## src/rtl/mem_pkg.sv

```systemverilog
// Shared constants for the data-RAM access path:
// opcodes, sequencer state encoding and RW polarity.
package mem_pkg;

    localparam logic [3:0] OP_ADR = 4'b1100;
    localparam logic [3:0] OP_LDR = 4'b1101;
    localparam logic [3:0] OP_STR = 4'b1110;

    localparam logic RW_READ = 1'b1;

    typedef enum logic [1:0] {
        IDLE  = 2'd0,
        SETUP = 2'd1,
        WAIT  = 2'd2,
        DONE  = 2'd3
    } seq_state_t;

    // A request starts a transfer only when RW agrees with the opcode.
    function automatic logic req_valid(
        input logic [3:0] op,
        input logic       rw
    );
        return ((op == OP_LDR) && (rw == RW_READ)) ||
               ((op == OP_STR) && (rw != RW_READ));
    endfunction

endpackage

```

## src/rtl/ram_access_sequencer_wait_timer.sv

```systemverilog
// Saturating 8-bit wait counter; flags the last
// permitted WAIT cycle before an access is aborted.
module wait_timer
    import mem_pkg::*;
#(
    parameter int TIMEOUT = 15
) (
    input  logic i_clk,
    input  logic i_rst_n,
    input  logic i_clr,
    input  logic i_en,
    output logic o_expired
);

    localparam logic [7:0] LP_LAST = 8'(TIMEOUT - 1);

    logic [7:0] r_count;

    // Count WAIT cycles, holding at all-ones instead of wrapping.
    always_ff @(posedge i_clk or negedge i_rst_n) begin
        if (!i_rst_n) begin
            r_count <= '0;
        end else if (i_clr) begin
            r_count <= '0;
        end else if (i_en && (r_count != 8'hFF)) begin
            r_count <= r_count + 8'd1;
        end
    end

    // True in the TIMEOUT-th WAIT cycle (count runs from zero).
    assign o_expired = (r_count >= LP_LAST);

endmodule

```

## src/rtl/ram_access_sequencer.sv

```systemverilog
// Load/store sequencer between memory-control and data RAM:
// handshake, timeout, misalignment check and read-data hold.
module ram_access_sequencer
    import mem_pkg::*;
#(
    parameter int ADDR_W  = 32,
    parameter int DATA_W  = 32,
    parameter int TIMEOUT = 15
) (
    input  logic              Clk,
    input  logic              Reset,
    input  logic              req,
    input  logic [3:0]        op_code,
    input  logic              RW,
    input  logic [ADDR_W-1:0] address_in,
    input  logic [DATA_W-1:0] RAM_in,
    output logic [DATA_W-1:0] RAM_out,
    output logic              busy,
    output logic              done,
    output logic              err,
    output logic              mem_en,
    output logic              mem_we,
    output logic [ADDR_W-3:0] mem_addr,
    output logic [DATA_W-1:0] mem_wdata,
    input  logic              mem_ready,
    input  logic [DATA_W-1:0] mem_rdata
);

    seq_state_t r_state;
    logic       r_rw;

    logic w_accept;
    logic w_misaligned;
    logic w_tmr_clr;
    logic w_tmr_en;
    logic w_expired;

    assign w_accept     = req && req_valid(op_code, RW);
    assign w_misaligned = (address_in[1:0] != 2'b00);
    assign w_tmr_clr    = (r_state == SETUP);
    assign w_tmr_en     = (r_state == WAIT);

    wait_timer #(
        .TIMEOUT (TIMEOUT)
    ) u_wait_timer (
        .i_clk     (Clk),
        .i_rst_n   (Reset),
        .i_clr     (w_tmr_clr),
        .i_en      (w_tmr_en),
        .o_expired (w_expired)
    );

    // Sequencer FSM with request latch, bus drive and read-data hold.
    always_ff @(posedge Clk or negedge Reset) begin
        if (!Reset) begin
            r_state   <= IDLE;
            r_rw      <= 1'b0;
            RAM_out   <= '0;
            busy      <= 1'b0;
            done      <= 1'b0;
            err       <= 1'b0;
            mem_en    <= 1'b0;
            mem_we    <= 1'b0;
            mem_addr  <= '0;
            mem_wdata <= '0;
        end else begin
            unique case (r_state)
                IDLE: begin
                    done <= 1'b0;
                    err  <= 1'b0;
                    if (w_accept) begin
                        busy <= 1'b1;
                        r_rw <= RW;
                        if (w_misaligned) begin
                            r_state <= DONE;
                            done    <= 1'b1;
                            err     <= 1'b1;
                        end else begin
                            r_state   <= SETUP;
                            mem_en    <= 1'b1;
                            mem_we    <= ~RW;
                            mem_addr  <= address_in[ADDR_W-1:2];
                            mem_wdata <= RAM_in;
                        end
                    end
                end
                SETUP: begin
                    r_state <= WAIT;
                end
                WAIT: begin
                    if (mem_ready) begin
                        r_state <= DONE;
                        done    <= 1'b1;
                        err     <= 1'b0;
                        mem_en  <= 1'b0;
                        if (r_rw == RW_READ) begin
                            RAM_out <= mem_rdata;
                        end
                    end else if (w_expired) begin
                        r_state <= DONE;
                        done    <= 1'b1;
                        err     <= 1'b1;
                        mem_en  <= 1'b0;
                    end
                end
                DONE: begin
                    r_state <= IDLE;
                    done    <= 1'b0;
                    err     <= 1'b0;
                    busy    <= 1'b0;
                end
                default: begin
                    r_state <= IDLE;
                end
            endcase
        end
    end

endmodule
```

## config.mk

```make
export PLATFORM = asap7
export DESIGN_NAME = ram_access_sequencer
export DESIGN_NICKNAME = d
export VERILOG_FILES = /design/src/rtl/mem_pkg.sv /design/src/rtl/ram_access_sequencer_wait_timer.sv /design/src/rtl/ram_access_sequencer.sv
export SDC_FILE = /design/constraint.sdc
export NUM_CORES = 1
export LEC_CHECK = 0
export ABC_CLOCK_PERIOD_IN_PS = 240
export BUFFER_PORTS_ARGS = -buffer_cell BUFx2_ASAP7_75t_R
export CAP_MARGIN = 20
export CELL_PAD_IN_SITES_DETAIL_PLACEMENT = 1
export CELL_PAD_IN_SITES_GLOBAL_PLACEMENT = 2
export CORE_UTILIZATION = 29
export CORNER = TC
export DETAILED_ROUTE_END_ITERATION = 6
export PLACE_DENSITY_LB_ADDON = 0.08
export RECOVER_POWER = 25
export SYNTH_ARGS = -nofsm -noshare
export SYNTH_HDL_FRONTEND = slang
export SYNTH_SLANG_ARGS = --single-unit
```

## constraint.sdc

```tcl
# times in ps, capacitances in fF
create_clock -name Clk -period 240 [get_ports Clk]
set_clock_uncertainty 5 [all_clocks]
set_input_delay 36 -clock Clk [delete_from_list [all_inputs] [get_ports Clk]]
set_output_delay 36 -clock Clk [all_outputs]
set_load 0.5 [all_outputs]
```

After elaboration in Yosys (flattened, before gate mapping). Index checks and enable logic that the tools add are counted.

Add/sub/neg operators: 1. $lt $le $gt $ge: 1. Equality and inequality tests: 9. Multiplexer cells: 21. Bitwise gates (word level): 2. Reductions and logical operators: 18.

Operators by type and width (number): 8-bit two-way mux (2); 1-bit two-way mux (10); 8-bit by 1-bit adder with 8-bit output, second input constant (1); 4-bit == test, second input constant (2); 8-bit by 4-bit greater-or-equal comparator with 1-bit output, second input constant (1); 2-bit two-way mux (4); 8-bit != test, second input constant (1); 2-bit one-hot mux with 4 select lines (1); 2-bit AND reduction (4); 2-bit nonzero test (4); 1-bit one-hot mux with 3 select lines (2); 3-bit AND reduction (2); 2-bit == test, second input constant (2); 1-bit logical AND (4); 2-bit != test, second input constant (2); 1-bit one-hot mux with 2 select lines (2); 4-bit AND reduction (1); 3-bit != test, second input constant (1); 3-bit nonzero test (1); 2-bit by 1-bit == test with 1-bit output, second input constant (1); 2-bit logical NOT (1); 1-bit NOT (2); 1-bit logical OR (1).

Flip-flop bits (word level): 110. Bits of input ports: 105. Output and inout bits: 99. Word-level logic and storage cells: 63.

Depth between registers and ports, before layout. Gate-level depths: netlist of run 1.

Depth in word-level cells: 6. Depth in mapped cells: 7. Gate-level depth less buffers: 5.

Cells and area by module. Synthesis of run 1 repeated with hierarchy kept, for this count alone.

Cell total of the unflattened synthesis: 515. Area, all modules: 81.983 sq um.

By module, submodules not included: ram_access_sequencer (instances 1, cells each 468, area each 75.291 sq um, sequential area each 38.666 sq um); wait_timer (instances 1, cells each 47, area each 6.692 sq um, sequential area each 3.033 sq um).

Worst setup path after synthesis of run 1. Ideal clock, no wire load.

Kind: register to register. Start point: register u_wait_timer.r_count[0]. End point: register u_wait_timer.r_count[2]. Setup time: 24.9 ps. Data arrival time: 223.1 ps. Data required time: 210.1 ps. Path slack: -13.1 ps. Stages on the path, launching flop included: 6. Buffers on the path: 0. Period minus slack after synthesis: 253.1 ps. Path through: DFFASRHQNx1 OR4x1 OA211x2 AND3x2 AO21x1 AOI21x1.

Longest elaborated chain between the ends: 3. Elaborated cells between the ends (all ways): 6. Classes of those cells: add/sub (1); eq/ne (1); mux (2); reduce/logical (2).

RTL lines: start: declaration (line ram_access_sequencer_wait_timer.sv:17) `logic [7:0] r_count;`; start signal: assignment (line ram_access_sequencer_wait_timer.sv:26) `r_count <= r_count + 8'd1;`; 8-bit by 1-bit adder with 8-bit output / 8-bit != test (equally long branches) (line ram_access_sequencer_wait_timer.sv:26, ram_access_sequencer_wait_timer.sv:25); 8-bit two-way mux / 1-bit logical AND (equally long branches) (line ram_access_sequencer_wait_timer.sv:25) `end else if (i_en && (r_count != 8'hFF)) begin`; 8-bit two-way mux / 2-bit nonzero test (equally long branches).

Several ways; a longest one is shown, not always the timed one. The select of a mux whose other input is x is not followed. A chain may end at the register's enable or synchronous reset.

Worst setup path in the final report of run 1.
Start point: register u_wait_timer.r_count[0]. End point: register u_wait_timer.r_count[5].

The elaborated chain is that of the path after synthesis.

==> results of run 1 <==
-- worst paths after layout --
check                                   startpoint                       to  slack [ps]  cells after the start
min in group asynchronous                    Reset             mem_addr[19]          31                      4
max in group asynchronous                    Reset  u_wait_timer.r_count[3]         131                      4
max reg2reg                u_wait_timer.r_count[0]  u_wait_timer.r_count[5]          -8                      5
max                        u_wait_timer.r_count[0]  u_wait_timer.r_count[5]          -8                      5
min                                      mem_ready                      err          11                      4
min reg2reg                                    err                      err          67                      2
-- layout by cell type, fill, tap and decap left out, drive strengths merged --
cell type	count
AOI21	2
OAI21	1
OR4	2
TIEHI	110
AO32	1
OA211	4
DFFASRHQN	110
AND4	1
OA22	1
AO31	1
NOR2	34
OR5	1
AND3	13
AO21	102
AOI211	1
BUF	457
OR3	1
INV	120
AND2	5
OA21	68
NAND2	7
XNOR2	2
-- sequential cells by signal, summed over array words and instances (netlist names) --
name,flops
RAM_out,32
busy,1
done,1
err,1
mem_addr,30
mem_en,1
mem_wdata,32
mem_we,1
r_rw,1
r_state,2
u_wait_timer.r_count,8
-- routing by layer --
metal  up-vias  GRT usage
M1        2540          -
M2        3614      0.182
M3         338      0.170
M4         103     0.0256
M5           0     0.0229
M6           0          0
M7           -          0
-- metrics by stage --
step	std cells	TNS, ps	utilization	setup WS (ps)	power (uW)
after floorplan	612	-34.9	-	-13.1	1330
after global placement	936	-5.41	0.392	-2.28	1630
after detailed placement	936	-191	0.392	-9.02	1640
after CTS	1153	-204	0.463	-6.84	2030
after global routing	1160	-781	0.470	-13.8	2170
final	1160	-286	0.470	-8.14	2080
-- tightest hold or removal path: stages --
cell and delay [ps]:
BUFx2 19, INVx1 12, AO21x1 20, AND3x1 17
-- area by class of cell --
cell class / instances / area (um2)
Clock buffer: 12 / 1.50
Sequential cell: 110 / 41.7
Tie cell: 110 / 4.81
Fill cell: 1791 / 132
Clock inverter: 2 / 0.175
Inverter: 118 / 5.19
Timing Repair Buffer: 445 / 35.1
Multi-Input combinational cell: 247 / 25.1
Tap cell: 116 / 3.38
-- cells by family (layout without fill, tap and decap cells) --
family                    Yosys count  count (layout)  synth area share
AOI/OAI and AO/OA                 181             181             0.236
buffers and inverters             146             577             0.111
DFF                               110             110             0.568
and+or+nand+nor                    63              64            0.0791
xor gates and xnor gates            2               2           0.00477
other                               1             110          0.000596
-- report_power, final --
group          total [uW]  switching [uW]  leakage, uW  internal, uW
sequential            792             109       0.0173           683
clock                 298             177      0.00213           121
combinational         991             408       0.0745           583
total                2080             693       0.0939          1390
-- what timing repair did --
item | in CTS | in global routing
gates cloned | 6 | 5
resized for setup | 25 | 26
setup buffers | 4 | 2
hold buffers | 193 | 0
setup endpoints to repair | 84 | 102
pin swaps | 19 | 8
endpoints found under the hold margin | 124 | 0
==> results.ini, run 1 <==
[status]
status = finished, violations left
violations = setup timing

[grt]
grt_pass1_vias = 6842
grt_pass1_wl_um = 3410
overflow = 0
track_usage = 0.0821
grt_max_degree = 52

[worst_setup_path]
slowest_stage = DFFASRHQNx1
required_ps = 285
crit_buf_inv = 0
criticalPathCategory = register to register
end_kind = register
cp_top_family = simple AND/OR/NAND/NOR gates
worstPathArrival_ps = 293
critPathLaunchType = register
worstPathMaxFanout = 4
max_stage_delay_ps = 68
crit_path_cell_trace = OR4x1, OA211x2, AND3x4, XNOR2x1, AND2x2

[clock_tree]
cts_root_buf = BUFx4
clk_latency_ps = 68
cts_sinks = 110
cts_tree = built
cts_buffers = 9
htree_levels = 3
path_clk_slew_ps = 33
clock_path_buffers = 2

[final_layout]
syn_to_final_growth_pct = 59.3
fin_nets = 1146
antenna_cells = 0
drive_above_1_share = 0.541
fin_area_um2 = 117

[route]
drc = 0
post_drt_wl_per_cell_um = 1.88
dr_total_vias = 6595
wl_m3_um = 1060
wl_m4_um = 174
viasPerCell = 5.69
dr.pass1.iters = 3
ant_nets = 0
routed.top_layer = M5
drt_iter0_drc = 109
wirelength_m2_um = 862
totalWireLength_um = 2180

[logic_synthesis]
synth.avg_cell_area_um2 = 0.146
syn_inst = 503
synthMostInstantiatedCell = INVx1
synth_area_leaders = DFFASRHQNx1 (57%), AO21x1 (12%), OA21x2 (9.5%), INVx1 (7.0%), NOR2x1 (4.1%)
synthArstFlopShare = 1.00
yosysSeqAreaShare = 0.568
synthesis.area_um2 = 73.4
synth.largest_area_cell = DFFASRHQNx1
synth_top_area_frac = 0.568
ys.flop_type = DFFASRHQNx1
synth_common_cells = INVx1 (117), DFFASRHQNx1 (110), AO21x1 (102)
ys_seq_elements = 110
synth-warning-count = 1
synth_cell_types = 30

[floorplan]
dieArea_um2 = 321
start_util = 0.295
fp.dieH_um = 17.9
chipWidth_um = 17.9
num_io_pins = 204
core_um2 = 249
num_rows = 58

[placed_design]
io_buffers = 203
hpwl_um = 1510
placed_area_um2 = 97.4
place_congestion = 0.540

[sta]
whs_ps = 11.4
rsz0062_at_grt = true
finalCritPeriodShare = 1.03
setup_viol = 84
drv_slew = 0
tightestPinTransition_ps = 186
period_needed_ps = 248
relSlewSlack = 0.419
finalHoldViolCount = 0
timing.fmax_mhz = 4030
fin_ws_ps = -8.14

[power_and_ir_drop]
cellPowerDensity_nw_per_um2 = 17800
p_leak_uw = 0.0939
ir_drop_mv = 5.97

[hold_path]
hp-class = input pin to register

[job]
cap_viol_max_count = 0

(Power assumes the default switching activity.)
==> inputs of run 2 (changes only) <==
ABC_CLOCK_PERIOD_IN_PS = default   (was 240)
CTS_BUF_LIST = BUFx16f_ASAP7_75t_R   (was default)
PLACE_DENSITY_LB_ADDON = 0.1   (was 0.08)
==> results.ini, run 2 (synthesized netlist as in run 1, its figures left out) <==
[route]
drc = 0
wirelength_m2_um = 749
wl_m3_um = 921
post_drt_wl_per_cell_um = 2.05
wl_m4_um = 191
ant_nets = 0
viasPerCell = 5.84
totalWireLength_um = 1970
drt_iter0_drc = 133
dr_total_vias = 5610
dr.pass1.iters = 3

[grt]
grt_pass1_vias = 5721
overflow = 0
grt_pass1_wl_um = 3010
grt_max_degree = 46
track_usage = 0.0737

[floorplan]
chipWidth_um = 17.9
num_rows = 58
dieArea_um2 = 321
fp.dieH_um = 17.9
num_io_pins = 204
core_um2 = 249
start_util = 0.295

[clock_tree]
htree_levels = 3
path_clk_slew_ps = 18
cts_tree = built
clk_latency_ps = 51
cts_buffers = 9
clock_path_buffers = 2
cts_sinks = 110
cts_root_buf = BUFx16f

[sta]
setup_viol = 6
period_needed_ps = 247
fin_ws_ps = -6.98
finalCritPeriodShare = 1.03
tightestPinTransition_ps = 179
rsz0062_at_grt = true
relSlewSlack = 0.440
finalHoldViolCount = 0
timing.fmax_mhz = 4050
drv_slew = 0

[final_layout]
layout_commonest_cell = BUFx2
syn_to_final_growth_pct = 38.4
top_regs = RAM_out: 32 flops, mem_wdata: 32 flops, mem_addr: 30 flops
drive_above_1_share = 0.410
fin_area_um2 = 102
antenna_cells = 0
final_cell_mix = BUFx2 (208), INVx1 (117), DFFASRHQNx1 (110), TIEHIx1 (110), AO21x1 (102)
fin_nets = 944

[job]
cap_viol_max_count = 0

[worst_setup_path]
critPathLaunchType = register
end_kind = register
required_ps = 268
worstPathMaxFanout = 4
criticalPathCategory = register to register
max_stage_delay_ps = 61
crit_path_cell_trace = BUFx3, BUFx3, OA211x2, AND3x2, AO21x1, AND3x2
worstPathArrival_ps = 275
crit_buf_inv = 2
cp_top_family = simple AND/OR/NAND/NOR gates
slowest_stage = DFFASRHQNx1

[status]
violations = setup timing
status = finished, violations left

[power_and_ir_drop]
cellPowerDensity_nw_per_um2 = 21000
p_leak_uw = 0.0781
ir_drop_mv = 5.85

[placed_design]
io_buffers = 203
placed_area_um2 = 96.5
post-place-ws_ps = -10.6
hpwl_um = 1500
place_congestion = 0.531

[hold_path]
hp-class = input pin to register

run 2: cell count changes in the layout (fill, tap and decap cells not counted), moves of 6 or more:
cell and change:
NOR2x1 +18, BUFx6f -6, NOR2x2 -18, BUFx4 -9
BUFx16f +9, BUFx2 -192
run 2: what timing repair did:
| action | in CTS | in global routing |
|---|---|---|
| resized for setup | 7 | 10 |
| setup buffers | 3 | 3 |
| gates cloned | 1 | 1 |
| pin swaps | 4 | 20 |
| hold buffers | 3 | 0 |
| hold endpoints to repair | 20 | 0 |
| endpoints found under the setup margin | 96 | 76 |
run 2: path summary, 6_finish.rpt:
path | start | to | slack [ps] | cells past startpoint
min in group asynchronous | Reset | mem_addr[28] | 25 | 3
max reg2reg | r_state[0] | u_wait_timer.r_count[6] | -7 | 6
max in group asynchronous | Reset | RAM_out[15] | 63 | 4
min reg2reg | err | err | 67 | 2
min | RAM_in[20] | mem_wdata[20] | 2 | 2
max | r_state[0] | u_wait_timer.r_count[6] | -7 | 6
run 2: final cells by class:
type | instances | area [um2]
repair buffers | 244 | 19.4
flip-flops and latches | 110 | 41.7
clock buffers | 9 | 2.89
fillers | 1610 | 147
inverters | 118 | 5.19
tie cells | 110 | 4.81
well taps | 116 | 3.38
multi-input cells | 246 | 23.7
clock inverters | 7 | 0.510
run 2: where the power goes:
| part | internal (uW) | total [uW] | switching, uW |
|---|---|---|---|
| sequential | 689 | 784 | 94.3 |
| combinational | 498 | 867 | 369 |
| clock | 269 | 482 | 213 |
run 2: per-layer routing:
| layer | part of all wire | vias up | global-route usage |
|---|---|---|---|
| M7 | 0 | - | 0 |
| M6 | 0 | 0 | 0 |
| M5 | 0.052 | 0 | 0.0274 |
| M4 | 0.097 | 113 | 0.0329 |
| M3 | 0.47 | 317 | 0.146 |
| M2 | 0.38 | 3045 | 0.157 |
| M1 | - | 2135 | - |
run 2: metrics by stage:
step | utilization | power, uW | TNS, ps | hold WS, ps | std cells
6_report | 0.408 | 2130 | -18.4 | 2.11 | 960
5_1_grt | 0.408 | 2220 | -62.2 | 0.0343 | 960
4_1_cts | 0.406 | 2140 | -22.8 | 0.317 | 956
3_5_place_dp | 0.388 | 1630 | -483 | 39.4 | 933
3_3_place_gp | 0.388 | 1620 | -410 | 40.1 | 933
2_1_floorplan | - | 1330 | -34.9 | 9.84 | 612
==> inputs of run 3 (changes only) <==
ABC_CLOCK_PERIOD_IN_PS = 240   (was default)
SETUP_SLACK_MARGIN = 20.0   (was default)
==> results.ini, run 3 (synthesized netlist as in run 1, its figures left out) <==
[final_layout]
antenna_cells = 0
layout_commonest_cell = BUFx2
fin_nets = 995
syn_to_final_growth_pct = 50.9
final_cell_mix = BUFx2 (237), INVx1 (117), DFFASRHQNx1 (110), TIEHIx1 (110), AO21x1 (102)
top_regs = RAM_out: 32 flops, mem_wdata: 32 flops, mem_addr: 30 flops
drive_above_1_share = 0.480
post-route-util = 0.445
fillers = 1663

[power_and_ir_drop]
p_leak_uw = 0.0951
cellPowerDensity_nw_per_um2 = 20700
ir_drop_mv = 6.87

[worst_setup_path]
slowest_stage = DFFASRHQNx1
reg2reg_to = mem_addr[29]
required_ps = 264
r2r_cells = 7
r2r-start = r_state[0]
end_kind = register
max_stage_delay_ps = 63
reg2reg_slack_ps = -6
criticalPathCategory = register to register
crit_path_cell_trace = BUFx3, AND2x4, AND2x4, NAND2x2, BUFx6f, BUFx6f, OA21x2
critPathLaunchType = register
cp_top_family = buffers and inverters
worstPathArrival_ps = 270
crit_buf_inv = 3
worstPathMaxFanout = 6

[sta]
relSlewSlack = -0.582
setup_viol = 60
finalCritPeriodShare = 1.02
setup_tns_ps = -187
finalHoldViolCount = 0
rsz0062_at_grt = true
whs_ps = 2.44
tightestPinTransition_ps = 506
period_needed_ps = 246
drv_slew = 111
fin_ws_ps = -5.82
timing.fmax_mhz = 4070

[grt]
grt_pass1_vias = 5749
track_usage = 0.0760
grt_pass1_wl_um = 3070
overflow = 0
grt_max_degree = 111

[route]
totalWireLength_um = 2030
drt_iter0_drc = 74
ant_nets = 0
post_drt_wl_per_cell_um = 2.01
viasPerCell = 5.80
dr_total_vias = 5859
drc = 0
dr.pass1.iters = 3

[hold_path]
hp-start = mem_rdata[22]
hold_path_depth = 2
hp-class = input pin to register
hold_end = RAM_out[22]

[clock_tree]
clk_latency_ps = 53
clock_path_buffers = 2
cts_tree = built
path_clk_slew_ps = 18
cts_root_buf = BUFx16f
htree_levels = 3
cts_sinks = 110
cts_buffers = 9

[floorplan]
core_um2 = 249
chipWidth_um = 17.9
dieArea_um2 = 321
fp.dieH_um = 17.9
num_io_pins = 204
start_util = 0.295
num_rows = 58

[placed_design]
place_congestion = 0.546
hpwl_um = 1470
post-place-ws_ps = -12.4
io_buffers = 203

[job]
cap_viol_max_count = 1

[status]
violations = capacitance limit, slew limit, setup timing
status = finished, violations left

## run 3: changes by cell type in the layout (fill, tap and decap cells not counted), moves of 3 or more
cell	before	now
BUFx3	24	27
BUFx6f	5	10
BUFx2	208	237
NOR2x2	0	32
BUFx12f	4	17
NOR2x1	34	2
## run 3: area by class of cell
class / count / area, um2 / area share
Clock inverter: 6 / 0.671 / 0.00606
Timing Repair Buffer: 295 / 26.4 / 0.239
Clock buffer: 9 / 2.89 / 0.0261
Tie cell: 110 / 4.81 / 0.0434
Inverter: 118 / 5.19 / 0.0469
Tap cell: 116 / 3.38 / 0.0305
Sequential cell: 110 / 41.7 / 0.377
Multi-Input combinational cell: 246 / 25.7 / 0.232
## run 3: repair_timing
| action | CTS | global route |
|---|---|---|
| setup buffers | 11 | 1 |
| hold buffers | 0 | 33 |
| pin swaps | 32 | 20 |
| gates cloned | 9 | 1 |
| resized for setup | 45 | 12 |
| endpoints found under the setup margin | 103 | 105 |
| hold endpoints to repair | 0 | 33 |
## run 3: worst reg2reg max path, stage by stage, from the launching register on
cell	delay, ps
DFFASRHQNx1	63
BUFx3	25
AND2x4	19
AND2x4	24
NAND2x2	18
BUFx6f	25
BUFx6f	21
OA21x2	22
## run 3: where the power goes
group	internal [uW]	switching [uW]	leakage, uW
Combinational	598	399	0.0727
Clock	268	213	0.00510
Sequential	690	121	0.0173
Total	1560	734	0.0951
## run 3: how the worst max path moves through the flow
stage / cells past startpoint / endpoint / startpoint
final: 7 / mem_addr[29] / r_state[0]
after global routing: 5 / u_wait_timer.r_count[6] / u_wait_timer.r_count[2]
after CTS: 5 / u_wait_timer.r_count[2] / u_wait_timer.r_count[3]
after detailed placement: 7 / RAM_out[22] / r_state[1]
after global placement: 7 / done / RW
after floorplan: 5 / u_wait_timer.r_count[2] / u_wait_timer.r_count[0]
## run 3: metrics by stage
stage / cell area, um2 / total power, uW / instances
3_3_place_gp: 99.5 / 1700 / 940
3_5_place_dp: 99.5 / 1720 / 940
2_1_floorplan: 80.4 / 1400 / 612
6_report: 111 / 2290 / 1010
5_1_grt: 111 / 2380 / 1010
4_1_cts: 108 / 2290 / 975
## run 3: routing by layer
layer | share of wire | vias to the layer above | track usage | wire length, um
M2 | 0.39 | 3187 | 0.166 | 798
M3 | 0.47 | 324 | 0.147 | 952
M1 | - | 2236 | - | -
M5 | 0.044 | 0 | 0.0262 | 90
M7 | 0 | - | 0 | 0
M4 | 0.094 | 112 | 0.0357 | 190
M6 | 0 | 0 | 0 | 0
